$ cat config.mk
export PLATFORM = ihp-sg13g2
export DESIGN_NAME = pc_unit
export DESIGN_NICKNAME = d
export VERILOG_FILES = /design/src/rtl/cpu_pkg.sv /design/src/rtl/pc_unit_tgt.sv /design/src/rtl/pc_unit.sv
export SDC_FILE = /design/constraint.sdc
export NUM_CORES = 1
export LEC_CHECK = 0
export ABC_AREA = 1
export BUFFER_PORTS_ARGS = -buffer_cell sg13g2_buf_1
export CAP_MARGIN = 20
export CORE_ASPECT_RATIO = 0.7
export CORE_UTILIZATION = 36
export DETAILED_ROUTE_END_ITERATION = 7
export PLACE_DENSITY_LB_ADDON = 0.08
export SYNTH_ARGS = -nofsm -noshare
export SYNTH_HDL_FRONTEND = slang
export SYNTH_SLANG_ARGS = --single-unit
export TNS_END_PERCENT = 10
$ cat constraint.sdc
create_clock -name clk -period 4.4 [get_ports clk]
set_input_delay 0.66 -clock clk [delete_from_list [all_inputs] [get_ports clk]]
set_output_delay 0.66 -clock clk [all_outputs]
set_load 0.03 [all_outputs]
$ cat src/rtl/cpu_pkg.sv
// Shared CPU definitions: branch opcode encodings, default reset/exception
// addresses and the branch condition evaluator used by the fetch unit.
package cpu_pkg;

    localparam int unsigned PC_W_DEF     = 32;
    localparam logic [31:0] RESET_PC_DEF = 32'h0000_3000;
    localparam logic [31:0] EXC_VEC_DEF  = 32'h0000_4180;

    typedef enum logic [2:0] {
        BR_NONE = 3'd0,
        BR_BEQ  = 3'd1,
        BR_BNE  = 3'd2,
        BR_BLEZ = 3'd3,
        BR_BGTZ = 3'd4,
        BR_BLTZ = 3'd5,
        BR_BGEZ = 3'd6,
        BR_RSVD = 3'd7
    } br_op_e;

    // Signed compare outcome from precomputed equality/sign/zero flags.
    function automatic logic br_taken(input br_op_e op, input logic is_eq,
                                      input logic is_neg, input logic is_zero);
        logic t;
        t = 1'b0;
        case (op)
            BR_BEQ:  t = is_eq;
            BR_BNE:  t = !is_eq;
            BR_BLEZ: t = is_neg || is_zero;
            BR_BGTZ: t = !is_neg && !is_zero;
            BR_BLTZ: t = is_neg;
            BR_BGEZ: t = !is_neg;
            default: t = 1'b0;
        endcase
        return t;
    endfunction

endpackage

$ cat src/rtl/pc_unit_tgt.sv
// Branch resolution and control-transfer target selection for the fetch unit.
// Purely combinational; the caller owns all PC state.
module pc_unit_tgt
    import cpu_pkg::*;
#(
    parameter int unsigned     PC_W    = PC_W_DEF,
    parameter logic [PC_W-1:0] EXC_VEC = PC_W'(EXC_VEC_DEF)
) (
    input  logic            stall,
    input  logic [PC_W-1:0] d_pc,
    input  logic [2:0]      br_op,
    input  logic [PC_W-1:0] rs_val,
    input  logic [PC_W-1:0] rt_val,
    input  logic [15:0]     imm16,
    input  logic [25:0]     imm26,
    input  logic            j_sign,
    input  logic            jr_sign,
    input  logic            exc_req,
    input  logic            eret_req,
    input  logic [PC_W-1:0] epc,
    output logic [PC_W-1:0] target_c,
    output logic            d_redirect_c
);

    logic            taken;
    logic [PC_W-1:0] imm_sx;
    logic [PC_W-1:0] br_tgt;
    logic [PC_W-1:0] j_tgt;

    always_comb begin
        taken  = br_taken(br_op_e'(br_op), rs_val == rt_val,
                          rs_val[PC_W-1], rs_val == '0);
        imm_sx = {{(PC_W-16){imm16[15]}}, imm16};
        br_tgt = d_pc + PC_W'(4) + (imm_sx << 2);
        j_tgt  = {d_pc[PC_W-1:28], imm26, 2'b00};

        // Priority chain, highest first.
        target_c = br_tgt;
        if (exc_req)       target_c = EXC_VEC;
        else if (eret_req) target_c = epc;
        else if (taken)    target_c = br_tgt;
        else if (j_sign)   target_c = j_tgt;
        else if (jr_sign)  target_c = rs_val;

        // D recomputes next cycle while stalled, so its transfers wait.
        d_redirect_c = !stall && (eret_req || taken || j_sign || jr_sign);
    end

endmodule

$ cat src/rtl/pc_unit.sv
// Fetch PC register with a one-entry pending-redirect latch that holds a
// control transfer until instruction memory accepts it.
module pc_unit
    import cpu_pkg::*;
#(
    parameter int unsigned     PC_W     = PC_W_DEF,
    parameter logic [PC_W-1:0] RESET_PC = PC_W'(RESET_PC_DEF),
    parameter logic [PC_W-1:0] EXC_VEC  = PC_W'(EXC_VEC_DEF)
) (
    input  logic            clk,
    input  logic            reset,
    input  logic            stall,
    input  logic            imem_ready,
    input  logic [PC_W-1:0] D_PC,
    input  logic [2:0]      br_op,
    input  logic [PC_W-1:0] rs_val,
    input  logic [PC_W-1:0] rt_val,
    input  logic [15:0]     imm16,
    input  logic [25:0]     imm26,
    input  logic            j_sign,
    input  logic            jr_sign,
    input  logic            exc_req,
    input  logic            eret_req,
    input  logic [PC_W-1:0] epc,
    output logic [PC_W-1:0] F_PC,
    output logic [PC_W-1:0] D_PC8,
    output logic            redirect,
    output logic            pend_valid
);

    logic [PC_W-1:0] target_c;
    logic            d_redirect_c;
    logic [PC_W-1:0] pend;

    pc_unit_tgt #(
        .PC_W    (PC_W),
        .EXC_VEC (EXC_VEC)
    ) u_tgt (
        .stall        (stall),
        .d_pc         (D_PC),
        .br_op        (br_op),
        .rs_val       (rs_val),
        .rt_val       (rt_val),
        .imm16        (imm16),
        .imm26        (imm26),
        .j_sign       (j_sign),
        .jr_sign      (jr_sign),
        .exc_req      (exc_req),
        .eret_req     (eret_req),
        .epc          (epc),
        .target_c     (target_c),
        .d_redirect_c (d_redirect_c)
    );

    assign redirect = !reset && (exc_req || d_redirect_c);
    assign D_PC8    = D_PC + PC_W'(8);

    // Exceptions beat the pended transfer, which in turn beats newer D redirects.
    always_ff @(posedge clk or posedge reset) begin
        if (reset) begin
            F_PC       <= RESET_PC;
            pend       <= '0;
            pend_valid <= 1'b0;
        end else if (exc_req || (d_redirect_c && !pend_valid)) begin
            if (imem_ready) begin
                F_PC       <= target_c;
                pend_valid <= 1'b0;
            end else begin
                pend       <= target_c;
                pend_valid <= 1'b1;
            end
        end else if (pend_valid) begin
            if (imem_ready) begin
                F_PC       <= pend;
                pend_valid <= 1'b0;
            end
        end else if (!stall && imem_ready) begin
            F_PC <= F_PC + PC_W'(4);
        end
    end

endmodule

# [Word level (Yosys, flattened, before mapping)]
# Index checks and enable logic that the tools add are counted.
[totals] ff_bits=65 input_bits=181 elab_cells=52
[op_classes] n_addsub=4 n_eq_ne=9 n_mux=14 n_bitwise=1 reduce_logical=21
[ops] op="$mux 32" n=10
[ops] op="$add 32x3->32 const B" n=2
[ops] op="$add 32x32->32" n=1
[ops] op="$add 32x4->32 const B" n=1
[ops] op="$eq 32x32->1" n=1
[ops] op="$logic_not 32->1" n=1
[ops] op="$eq 3x3->1 const B" n=3
[ops] op="$eq 3x2->1 const B" n=2
[ops] op="$logic_not 1->1" n=6
[ops] op="$logic_or 1x1->1" n=6
[ops] op="$pmux 1 s6" n=1
[ops] op="$logic_and 1x1->1" n=5
[ops] op="$ne 2x2->1 const B" n=2
[ops] op="$eq 3x1->1 const B" n=1
[ops] op="$mux 1" n=3
[ops] op="$reduce_and 3->1" n=1
[ops] op="$reduce_bool 3->1" n=1
[ops] op="$reduce_and 2->1" n=1
[ops] op="$not 1->1" n=1

# [Longest topological paths before layout]
# Gate-level depths: netlist (run 1).
[depth] depth_word=12 mapped_depth=33 ltp_nobuf=33

# [Hierarchy]
# From an unflattened synthesis (run 1), not the netlist that was laid out.
[unflattened] cells_unflattened=1049 hier_area_um2=12596.3
[by_module_without_submodules] mod="pc_unit" instances=1 cells_per_inst=466 area_per_inst_um2=7099.1 seq_area_each_um2=3184.3
[by_module_without_submodules] mod="pc_unit_tgt" instances=1 cells_per_inst=583 area_per_inst_um2=5497.2 seq_area_each_um2=0.0

# [Worst setup path before layout (run 1)]
# No wires, ideal clock.
[synth_timing] path_type="input to output" start="input D_PC[4]" end="output D_PC8[31]" arrival_time_ns=2.990 setup_slack_ns=0.750 path_stages=25 cell_sequence="nand2_2 > nor2b_1 > nand2_1 > nor2b_2 > nand2_1 > nor2b_1 > nand2_1 > nor2b_2 > nand2_1 > nor2b_1 > nand2_1 > nor2b_2 > nand2_1 > nor2_1 > inv_1 > nor3_2 > nand2_2 > nor2b_2 > nand2_2 > nor3_2 > nand2_1 > nor3_2 > nand3_1 > nor2_1 > xor2_1"
[synth_via] elab_chain_len=1
[synth_lines] element="start: declaration" line="pc_unit.sv:14" source="input logic [PC_W-1:0] D_PC,"
[synth_lines] element="$add 32x4->32" line="pc_unit.sv:56" source="assign D_PC8 = D_PC + PC_W'(8);"
[synth_lines] element="end: declaration" line="pc_unit.sv:26" source="output logic [PC_W-1:0] D_PC8,"
# No other way between the ends.

# [Worst setup path in the final report (run 1)]
[layout_timing] start="input D_PC[3]" end="output D_PC8[31]"
# The elaborated chain is that of the path after synthesis.

==> flow_summary.toml, run 1 <==
[timing]
drv_fanout = 0
period_share_pct = 92.2
slew_violations = 0
worstMarginPinSlew_ns = 0.300
period_minus_slack_ns = 4.06
finalHoldViolations = 0
fin_tns_setup_ns = 0
slew-limit-headroom_pct = 88.0
grt_setup_unrepaired = "false"
skew_ns = 0.00410
fmax_mhz = 247
finalSetupViolations = 0

[finish]
final_cell_mix = "320 x buf_1, 176 x nand2_1, 123 x o21ai_1"
nFillCells = 2349
drive_gt1_share_pct = 5.16
synthToLayoutAreaGrowth_pct = 20.7
num_antenna_cells = 0
final_common_cell = "buf_1"
final_nets = 1576
design_area_mm2 = 0.0153

[setup_path]
cp-end-kind = "primary output"
startpoint_type = "input port"
crit_type = "input port to primary output"
slowest_delay_ns = 0.16
slowest_stage = "buf_1"
cp_data_required_time_ns = 3.74
critPathArrivalTime_ns = 3.40
path_max_fanout = 5

[drt]
drt_iter0_drc = 384
wirelength_um = 37900
drt_drc_violations_left = 0
vias = 7941
drt_first_pass_iters = 5
via_per_inst = 5.70
ant_nets = 0
wl_per_cell_um = 27.2

[floorplan]
dieWidth_um = 259
core-area_mm2 = 0.0347
start_util_pct = 36.6
num_rows = 41
n_tap_cell = 0
io_pins = 247
dieArea_mm2 = 0.0498
die_h_um = 192

[clock_network]
cts.sinks = 65
path_clk_slew_ns = 0.02
cts-root-buf = "buf_8"
cts_max_path_buffers = 3
htree_levels = 4
cts_buffers = 25
clock_latency_ns = 0.28
cts_tree = "done"

[global_route]
grt_overflow_total = 0
grt_pass1_wl_um = 57800
antenna_found_initial = 0
grt_pass1_vias = 8461
grtUsageTotal_pct = 10.0
grt_max_degree = 9

[placement]
gp_congestion = 0.573
dp_hpwl_um = 32900
placed_area_mm2 = 0.0145
port_buffers = 246

[power]
leakagePower_uw = 1.25
p_per_area_mw_per_mm2 = 153
irDropWorstVdd_mv = 4.57

[logic_synthesis]
ys_ff_latch = 65
yosysWarningCount = 1
netlist_area_mm2 = 0.0127
syn_nets = 1285
synth_ff_type = "dfrbpq_1"
syn-instance-count = 1104
synth-seq-area-share_pct = 25.1
yosysUniqueCellTypes = 33
synth_area_per_cell_um2 = 11.5

[run]
maxCapViolations = 0

[outcome]
status = "finished, final reports clean"

[worst_hold_path]
hp-class = "register to register"
## path summary, 6_finish.rpt
kind	cells after the start	end	from	slack [ns]
setup / recovery	27	D_PC8[31]	D_PC[3]	0.34
hold / removal	2	F_PC[0]$_DFFE_PP0P_	F_PC[0]$_DFFE_PP0P_	0.28
setup reg to reg	33	F_PC[31]$_DFFE_PP0P_	F_PC[2]$_DFFE_PP0P_	1.25
hold reg to reg	2	F_PC[0]$_DFFE_PP0P_	F_PC[0]$_DFFE_PP0P_	0.28
max in group asynchronous	6	F_PC[1]$_DFFE_PP0P_	reset	2.68
min in group asynchronous	2	pend_valid$_DFF_PP0_	reset	0.78
## final cells by class
class	instances	area [um2]	area share [%]
Clock buffer	25	764	4.99
Clock inverter	1	5.44	0.0355
Inverter	118	660	4.31
Multi-Input combinational cell	865	8380	54.7
Sequential cell	65	3180	20.8
Timing Repair Buffer	320	2320	15.2
## where the power goes
group	switching, uW	internal [uW]
Sequential	43.2	917
Clock	226	545
Combinational	390	217
## per-layer routing
| layer | vias to the layer above | global-route usage, % | routed length [um] |
|---|---|---|---|
| Metal5 | - | 0 | 44 |
| Metal4 | 2 | 0.0801 | 984 |
| Metal3 | 136 | 17.0 | 17800 |
| Metal2 | 3549 | 23.8 | 19100 |
| Metal1 | 4254 | - | - |
## cell families after synthesis
group | after synthesis | synth area share [%]
XOR/XNOR | 129 | 14.8
flip-flops | 65 | 25.1
multiplexers | 5 | 0.715
AND/OR/NAND/NOR | 446 | 29.2
buffers and inverters | 174 | 8.92
AO/OA/AOI/OAI | 285 | 21.3
## state kept, by name, indices dropped and copies added (netlist names)
| name | flops |
|---|---|
| F_PC | 32 |
| pend | 32 |
| pend_valid | 1 |
## metrics by stage
stage,cells,power [uW],util [%],worst slack [ns],hold slack [ns]
floorplan,1104,1370,-,0.750,0.266
global placement,1367,1580,41.9,0.216,0.279
detailed placement,1367,1580,41.9,0.152,0.277
CTS,1393,2360,44.1,0.141,0.284
global route,1394,2460,44.2,0.0146,0.307
finish,1394,2340,44.2,0.344,0.279
## worst max-delay path: cells and delay by family
family        cells  cell delay, ns
xor+xnor          1            0.11
buf+inv           3            0.34
simple gates     23            2.28
## timing repair
| item | 4_1_cts | 5_1_grt |
|---|---|---|
| setup buffers | 0 | 1 |
| setup endpoints to repair | 0 | 3 |
| hold buffers | 0 | 0 |
| resized for setup | 0 | 3 |
| hold endpoints to repair | 0 | 0 |
## cell usage after synthesis (4+ instances only)
| library cell | n | area share (%) |
|---|---|---|
| nor4_1 | 12 | 1.0 |
| nand2b_1 | 24 | 1.7 |
| nor2_1 | 86 | 4.9 |
| xnor2_1 | 77 | 8.8 |
| nand4_1 | 6 | 0.51 |
| mux2_1 | 5 | 0.72 |
| nor2b_2 | 4 | 0.40 |
| nor2b_1 | 23 | 1.6 |
| inv_1 | 114 | 4.9 |
| nor3_1 | 10 | 0.72 |
| a22oi_1 | 28 | 2.4 |
| nand2_2 | 19 | 1.6 |
| a21oi_1 | 119 | 8.5 |
| dfrbpq_1 | 65 | 25 |
| nand3_1 | 60 | 4.3 |
| a221oi_1 | 6 | 0.69 |
| nor2_2 | 13 | 1.1 |
| nand2_1 | 178 | 10 |
| o21ai_1 | 123 | 8.8 |
| a21o_1 | 8 | 0.80 |
| buf_1 | 50 | 2.9 |
| xor2_1 | 52 | 5.9 |
(Power assumes the default switching activity.)
==> run 2: changes to the inputs <==
Clock period 4.4 ns to 5.1 ns, I/O delays scaled along.
==> flow_summary.toml, run 2 (synthesized netlist as in run 1, its figures left out) <==
[finish]
multiInputGateArea_mm2 = 0.00837
regArea_mm2 = 0.00318
final_common_cell = "buf_1"
final_nets = 1578
top_regs = "F_PC (32), pend (32), pend_valid (1)"
synthToLayoutAreaGrowth_pct = 20.8
nFillCells = 2335
num_antenna_cells = 0
final_cell_mix = "322 x buf_1, 178 x nand2_1, 123 x o21ai_1"
drive_gt1_share_pct = 4.94
utilization_pct = 44.2

[drt]
wirelength_um = 37800
drt_first_pass_iters = 4
vias = 7905
via_per_inst = 5.66
drt_drc_violations_left = 0
wl_per_cell_um = 27.1
ant_nets = 0
drt_iter0_drc = 303

[clock_network]
clock_latency_ns = 0.29
postCtsSetupBuffers = 0
cts_buffers = 25
cts_resized = 0
cts_max_path_buffers = 3
postCtsHoldBufs = 0
cts-root-buf = "buf_8"
htree_levels = 4
path_clk_slew_ns = 0.02
cts.sinks = 65
cts_tree = "done"

[worst_hold_path]
min_to = "F_PC[0]$_DFFE_PP0P_"
hp-class = "register to register"
min_path_cells = 2
min_from = "F_PC[0]$_DFFE_PP0P_"

[floorplan]
dieWidth_um = 259
io_pins = 247
core-area_mm2 = 0.0347
start_util_pct = 36.6
num_rows = 41
dieArea_mm2 = 0.0498
n_tap_cell = 0
die_h_um = 192

[setup_path]
worstReg2RegEnd = "F_PC[31]$_DFFE_PP0P_"
cp_common_cell = "nand2_1"
startpoint_type = "input port"
path_max_fanout = 4
cp-end-kind = "primary output"
crit_type = "input port to primary output"
reg2reg_depth = 33
cp_data_required_time_ns = 4.34
slowest_stage = "nand3_1"
rr_startpoint = "F_PC[2]$_DFFE_PP0P_"
slowest_delay_ns = 0.16
r2r_slack_ns = 1.88
critPathArrivalTime_ns = 3.65

[timing]
fmax_mhz = 226
slew_violations = 0
worstMarginPinSlew_ns = 0.333
skew_ns = 0.00605
finalSetupViolations = 0
finalHoldViolations = 0
period_minus_slack_ns = 4.42
fin_tns_setup_ns = 0
slew-limit-headroom_pct = 86.7
drv_fanout = 0
period_share_pct = 86.6
whs_ns = 0.282
grt_setup_unrepaired = "false"

[global_route]
grt_max_degree = 9
grt_overflow_total = 0
grt_pass1_vias = 8467
antenna_found_initial = 0
grt_pass1_wl_um = 57100
grtUsageTotal_pct = 9.91

[power]
switchingPower_uw = 576
power_frac_seq_pct = 40.9
leakagePower_uw = 1.25
p_per_area_mw_per_mm2 = 132
p_clk_share_pct = 33.2
comb_power_share_pct = 25.9
netSwitchingFraction_pct = 28.4
irDropWorstVdd_mv = 4.72
internal_power_uw = 1450

[placement]
dp_hpwl_um = 32700
gp_congestion = 0.574
port_buffers = 246

[outcome]
status = "finished, final reports clean"

[run]
maxCapViolations = 0
[run 2: changes by cell type in the layout (fill, tap and decap cells not counted)]
cell     previous run  this run
nor2b_1            22        23
nand2_1           176       178
nand2_2            21        19
buf_1             320       322
nor2b_2             5         4
[run 2: area by class of cell]
class,instances,share of cell area (%)
Clock buffer,25,4.99
Clock inverter,1,0.0355
Inverter,118,4.31
Multi-Input combinational cell,865,54.6
Sequential cell,65,20.8
Timing Repair Buffer,322,15.3
[run 2: worst max-delay path, delay by kind of cell]
kind / cells / cell delay, ns
AND/OR/NAND/NOR: 23 / 2.43
buffers and inverters: 3 / 0.34
XOR/XNOR: 1 / 0.11
[run 2: metal layers]
layer | GRT usage (%) | vias up | wire [um] | share of wire (%)
Metal5 | 0 | - | 0 | 0
Metal4 | 0.0356 | 0 | 564 | 1.5
Metal3 | 16.8 | 103 | 17700 | 47
Metal2 | 23.6 | 3546 | 19500 | 52
Metal1 | - | 4256 | - | -
[run 2: power groups by stage]
stage	registers, uW	logic [uW]	clock network (uW)
6_report	829	524	673
5_1_grt	837	588	705
4_1_cts	830	530	677
3_5_place_dp	834	527	0
3_3_place_gp	834	526	0
2_1_floorplan	863	321	0
[run 2: worst max-delay path by stage]
stage,startpoint,endpoint,slack [ns],cells after the start
after floorplan,D_PC[4],D_PC8[31],1.24,25
after global placement,D_PC[4],D_PC8[31],0.70,27
after detailed placement,D_PC[4],D_PC8[31],0.62,27
after CTS,D_PC[4],D_PC8[31],0.61,27
after global routing,D_PC[4],D_PC8[31],0.28,27
final,D_PC[4],D_PC8[31],0.68,27
[run 2: metrics by stage]
stage / power (uW) / setup WS (ns) / instance area (um2) / std cells
5_1_grt: 2130 / 0.279 / 15300 / 1396
3_5_place_dp: 1360 / 0.621 / 14600 / 1370
6_report: 2030 / 0.681 / 15300 / 1396
4_1_cts: 2040 / 0.613 / 15300 / 1396
2_1_floorplan: 1180 / 1.24 / 12700 / 1104
3_3_place_gp: 1360 / 0.701 / 14600 / 1370
==> run 3: changes to the inputs <==
Settings changed: CORE_MARGIN from default to 35, CORE_UTILIZATION 36 to 59.
==> flow_summary.toml, run 3 (synthesized netlist as in run 1, its figures left out) <==
[drt]
wirelength_um = 38400
drt_first_pass_iters = 4
ant_nets = 0
drt_drc_violations_left = 0
metal3_length_um = 16800
wl_per_cell_um = 27.4
vias = 8241
wl_metal2_um = 20300
via_per_inst = 5.88
drt_iter0_drc = 518
routed-wl-metal4_um = 1300

[global_route]
antenna_found_initial = 0
grt_pass1_wl_um = 57900
grt_overflow_total = 0
grt_max_degree = 17
grtUsageTotal_pct = 10.7
grt_pass1_vias = 8402

[power]
leakagePower_uw = 0.393
irDropWorstVdd_mv = 2.02
comb_power_share_pct = 25.9
netSwitchingFraction_pct = 28.2
power_uw = 2030
p_clk_share_pct = 33.2
switchingPower_uw = 572
internal_power_uw = 1460
p_per_area_mw_per_mm2 = 132
power_frac_seq_pct = 40.9

[clock_network]
cts.sinks = 65
cts_buffers = 17
postCtsSetupBuffers = 0
clock_latency_ns = 0.30
cts_max_path_buffers = 2
cts_tree = "done"
cts-root-buf = "buf_8"
htree_levels = 4
postCtsHoldBufs = 0
path_clk_slew_ns = 0.03
cts_resized = 0

[floorplan]
die_h_um = 193
num_rows = 31
core-area_mm2 = 0.0205
n_tap_cell = 0
start_util_pct = 61.8
dieWidth_um = 245
dieArea_mm2 = 0.0473
io_pins = 247

[timing]
period_share_pct = 86.9
finalHoldViolations = 0
worst_slack_ns = 0.668
whs_ns = 0.294
fmax_mhz = 226
grt_setup_unrepaired = "false"
skew_ns = 0.00682
period_minus_slack_ns = 4.43
slew-limit-headroom_pct = 88.0
drv_fanout = 1
worstMarginPinSlew_ns = 0.302
finalSetupViolations = 0
slew_violations = 0
fin_tns_setup_ns = 0

[finish]
num_antenna_cells = 0
drive_gt1_share_pct = 4.35
final_cell_mix = "321 x buf_1, 178 x nand2_1, 129 x inv_1"
top_regs = "F_PC (32), pend (32), pend_valid (1)"
final_common_cell = "buf_1"
synthToLayoutAreaGrowth_pct = 21.2
final_nets = 1569

[worst_hold_path]
min_path_cells = 2
hp-class = "register to register"

[outcome]
status = "complete, but fails checks"
violations = "fanout limit"

[setup_path]
critPathArrivalTime_ns = 3.67
path_max_fanout = 5
crit_type = "input port to primary output"
startpoint_type = "input port"
reg2reg_depth = 33
cp_data_required_time_ns = 4.34
cp-end-kind = "primary output"

[placement]
dp_hpwl_um = 33700
port_buffers = 246
gp_congestion = 0.582
pre_cts_slack_ns = 0.678

[run]
maxCapViolations = 0
run 3: cell types whose count changed in the layout (fill, tap and decap cells not counted), sizes merged:
cell  before  now
buf      347  338
inv      119  133
run 3: path summary, 6_finish.rpt:
check,startpoint,slack [ns],to
hold reg to reg,pend[2]$_DFFE_PP0P_,0.29,pend[2]$_DFFE_PP0P_
max in group asynchronous,reset,3.19,pend[24]$_DFFE_PP0P_
setup reg to reg,F_PC[2]$_DFFE_PP0P_,1.91,F_PC[31]$_DFFE_PP0P_
hold / removal,pend[2]$_DFFE_PP0P_,0.29,pend[2]$_DFFE_PP0P_
setup / recovery,D_PC[3],0.67,D_PC8[31]
min in group asynchronous,reset,0.95,F_PC[6]$_DFFE_PP0P_
run 3: stage by stage:
step / cells / util (%) / area (um2)
3_5_place_dp: 1369 / 70.9 / 14500
5_1_grt: 1401 / 74.9 / 15400
4_1_cts: 1401 / 74.9 / 15400
2_1_floorplan: 1104 / - / 12700
6_report: 1401 / 74.9 / 15400
3_3_place_gp: 1369 / 70.9 / 14500
run 3: final cells by class:
class,count,area (um2)
fillers,1074,5150
clock buffers,17,749
multi-input cells,865,8370
flip-flops and latches,65,3180
repair buffers,321,2330
inverters,118,660
clock inverters,15,81.6
run 3: critical path, cell delays in order:
cell,delay (ns)
buf_1,0.12
nand2_2,0.08
nor2b_1,0.11
nand2_1,0.11
nor2b_2,0.08
nand2_1,0.09
nor2b_1,0.11
nand2_1,0.11
nor2b_2,0.08
nand2_1,0.09
nor2b_1,0.11
nand2_1,0.14
nor2b_2,0.10
nand2_1,0.12
nor2_1,0.11
inv_1,0.07
nor3_2,0.11
nand2_2,0.09
nor2b_2,0.08
nand2_2,0.08
nor3_2,0.10
nand2_1,0.13
nor3_2,0.13
nand3_1,0.17
nor2_1,0.10
xor2_1,0.11
buf_1,0.16
run 3: power by group through the flow:
stage | combinational [uW] | sequential [uW] | clock [uW]
floorplan | 321 | 863 | 0
global placement | 512 | 832 | 0
detailed placement | 521 | 833 | 0
CTS | 525 | 829 | 679
global route | 584 | 837 | 702
finish | 526 | 829 | 673
run 3: per-layer routing:
metal	GRT usage, %	share of wire (%)	up-vias
Metal3	16.8	44	262
Metal4	0.0460	3.4	4
Metal1	-	-	4248
Metal2	27.1	53	3727
Metal5	0	0.057	-
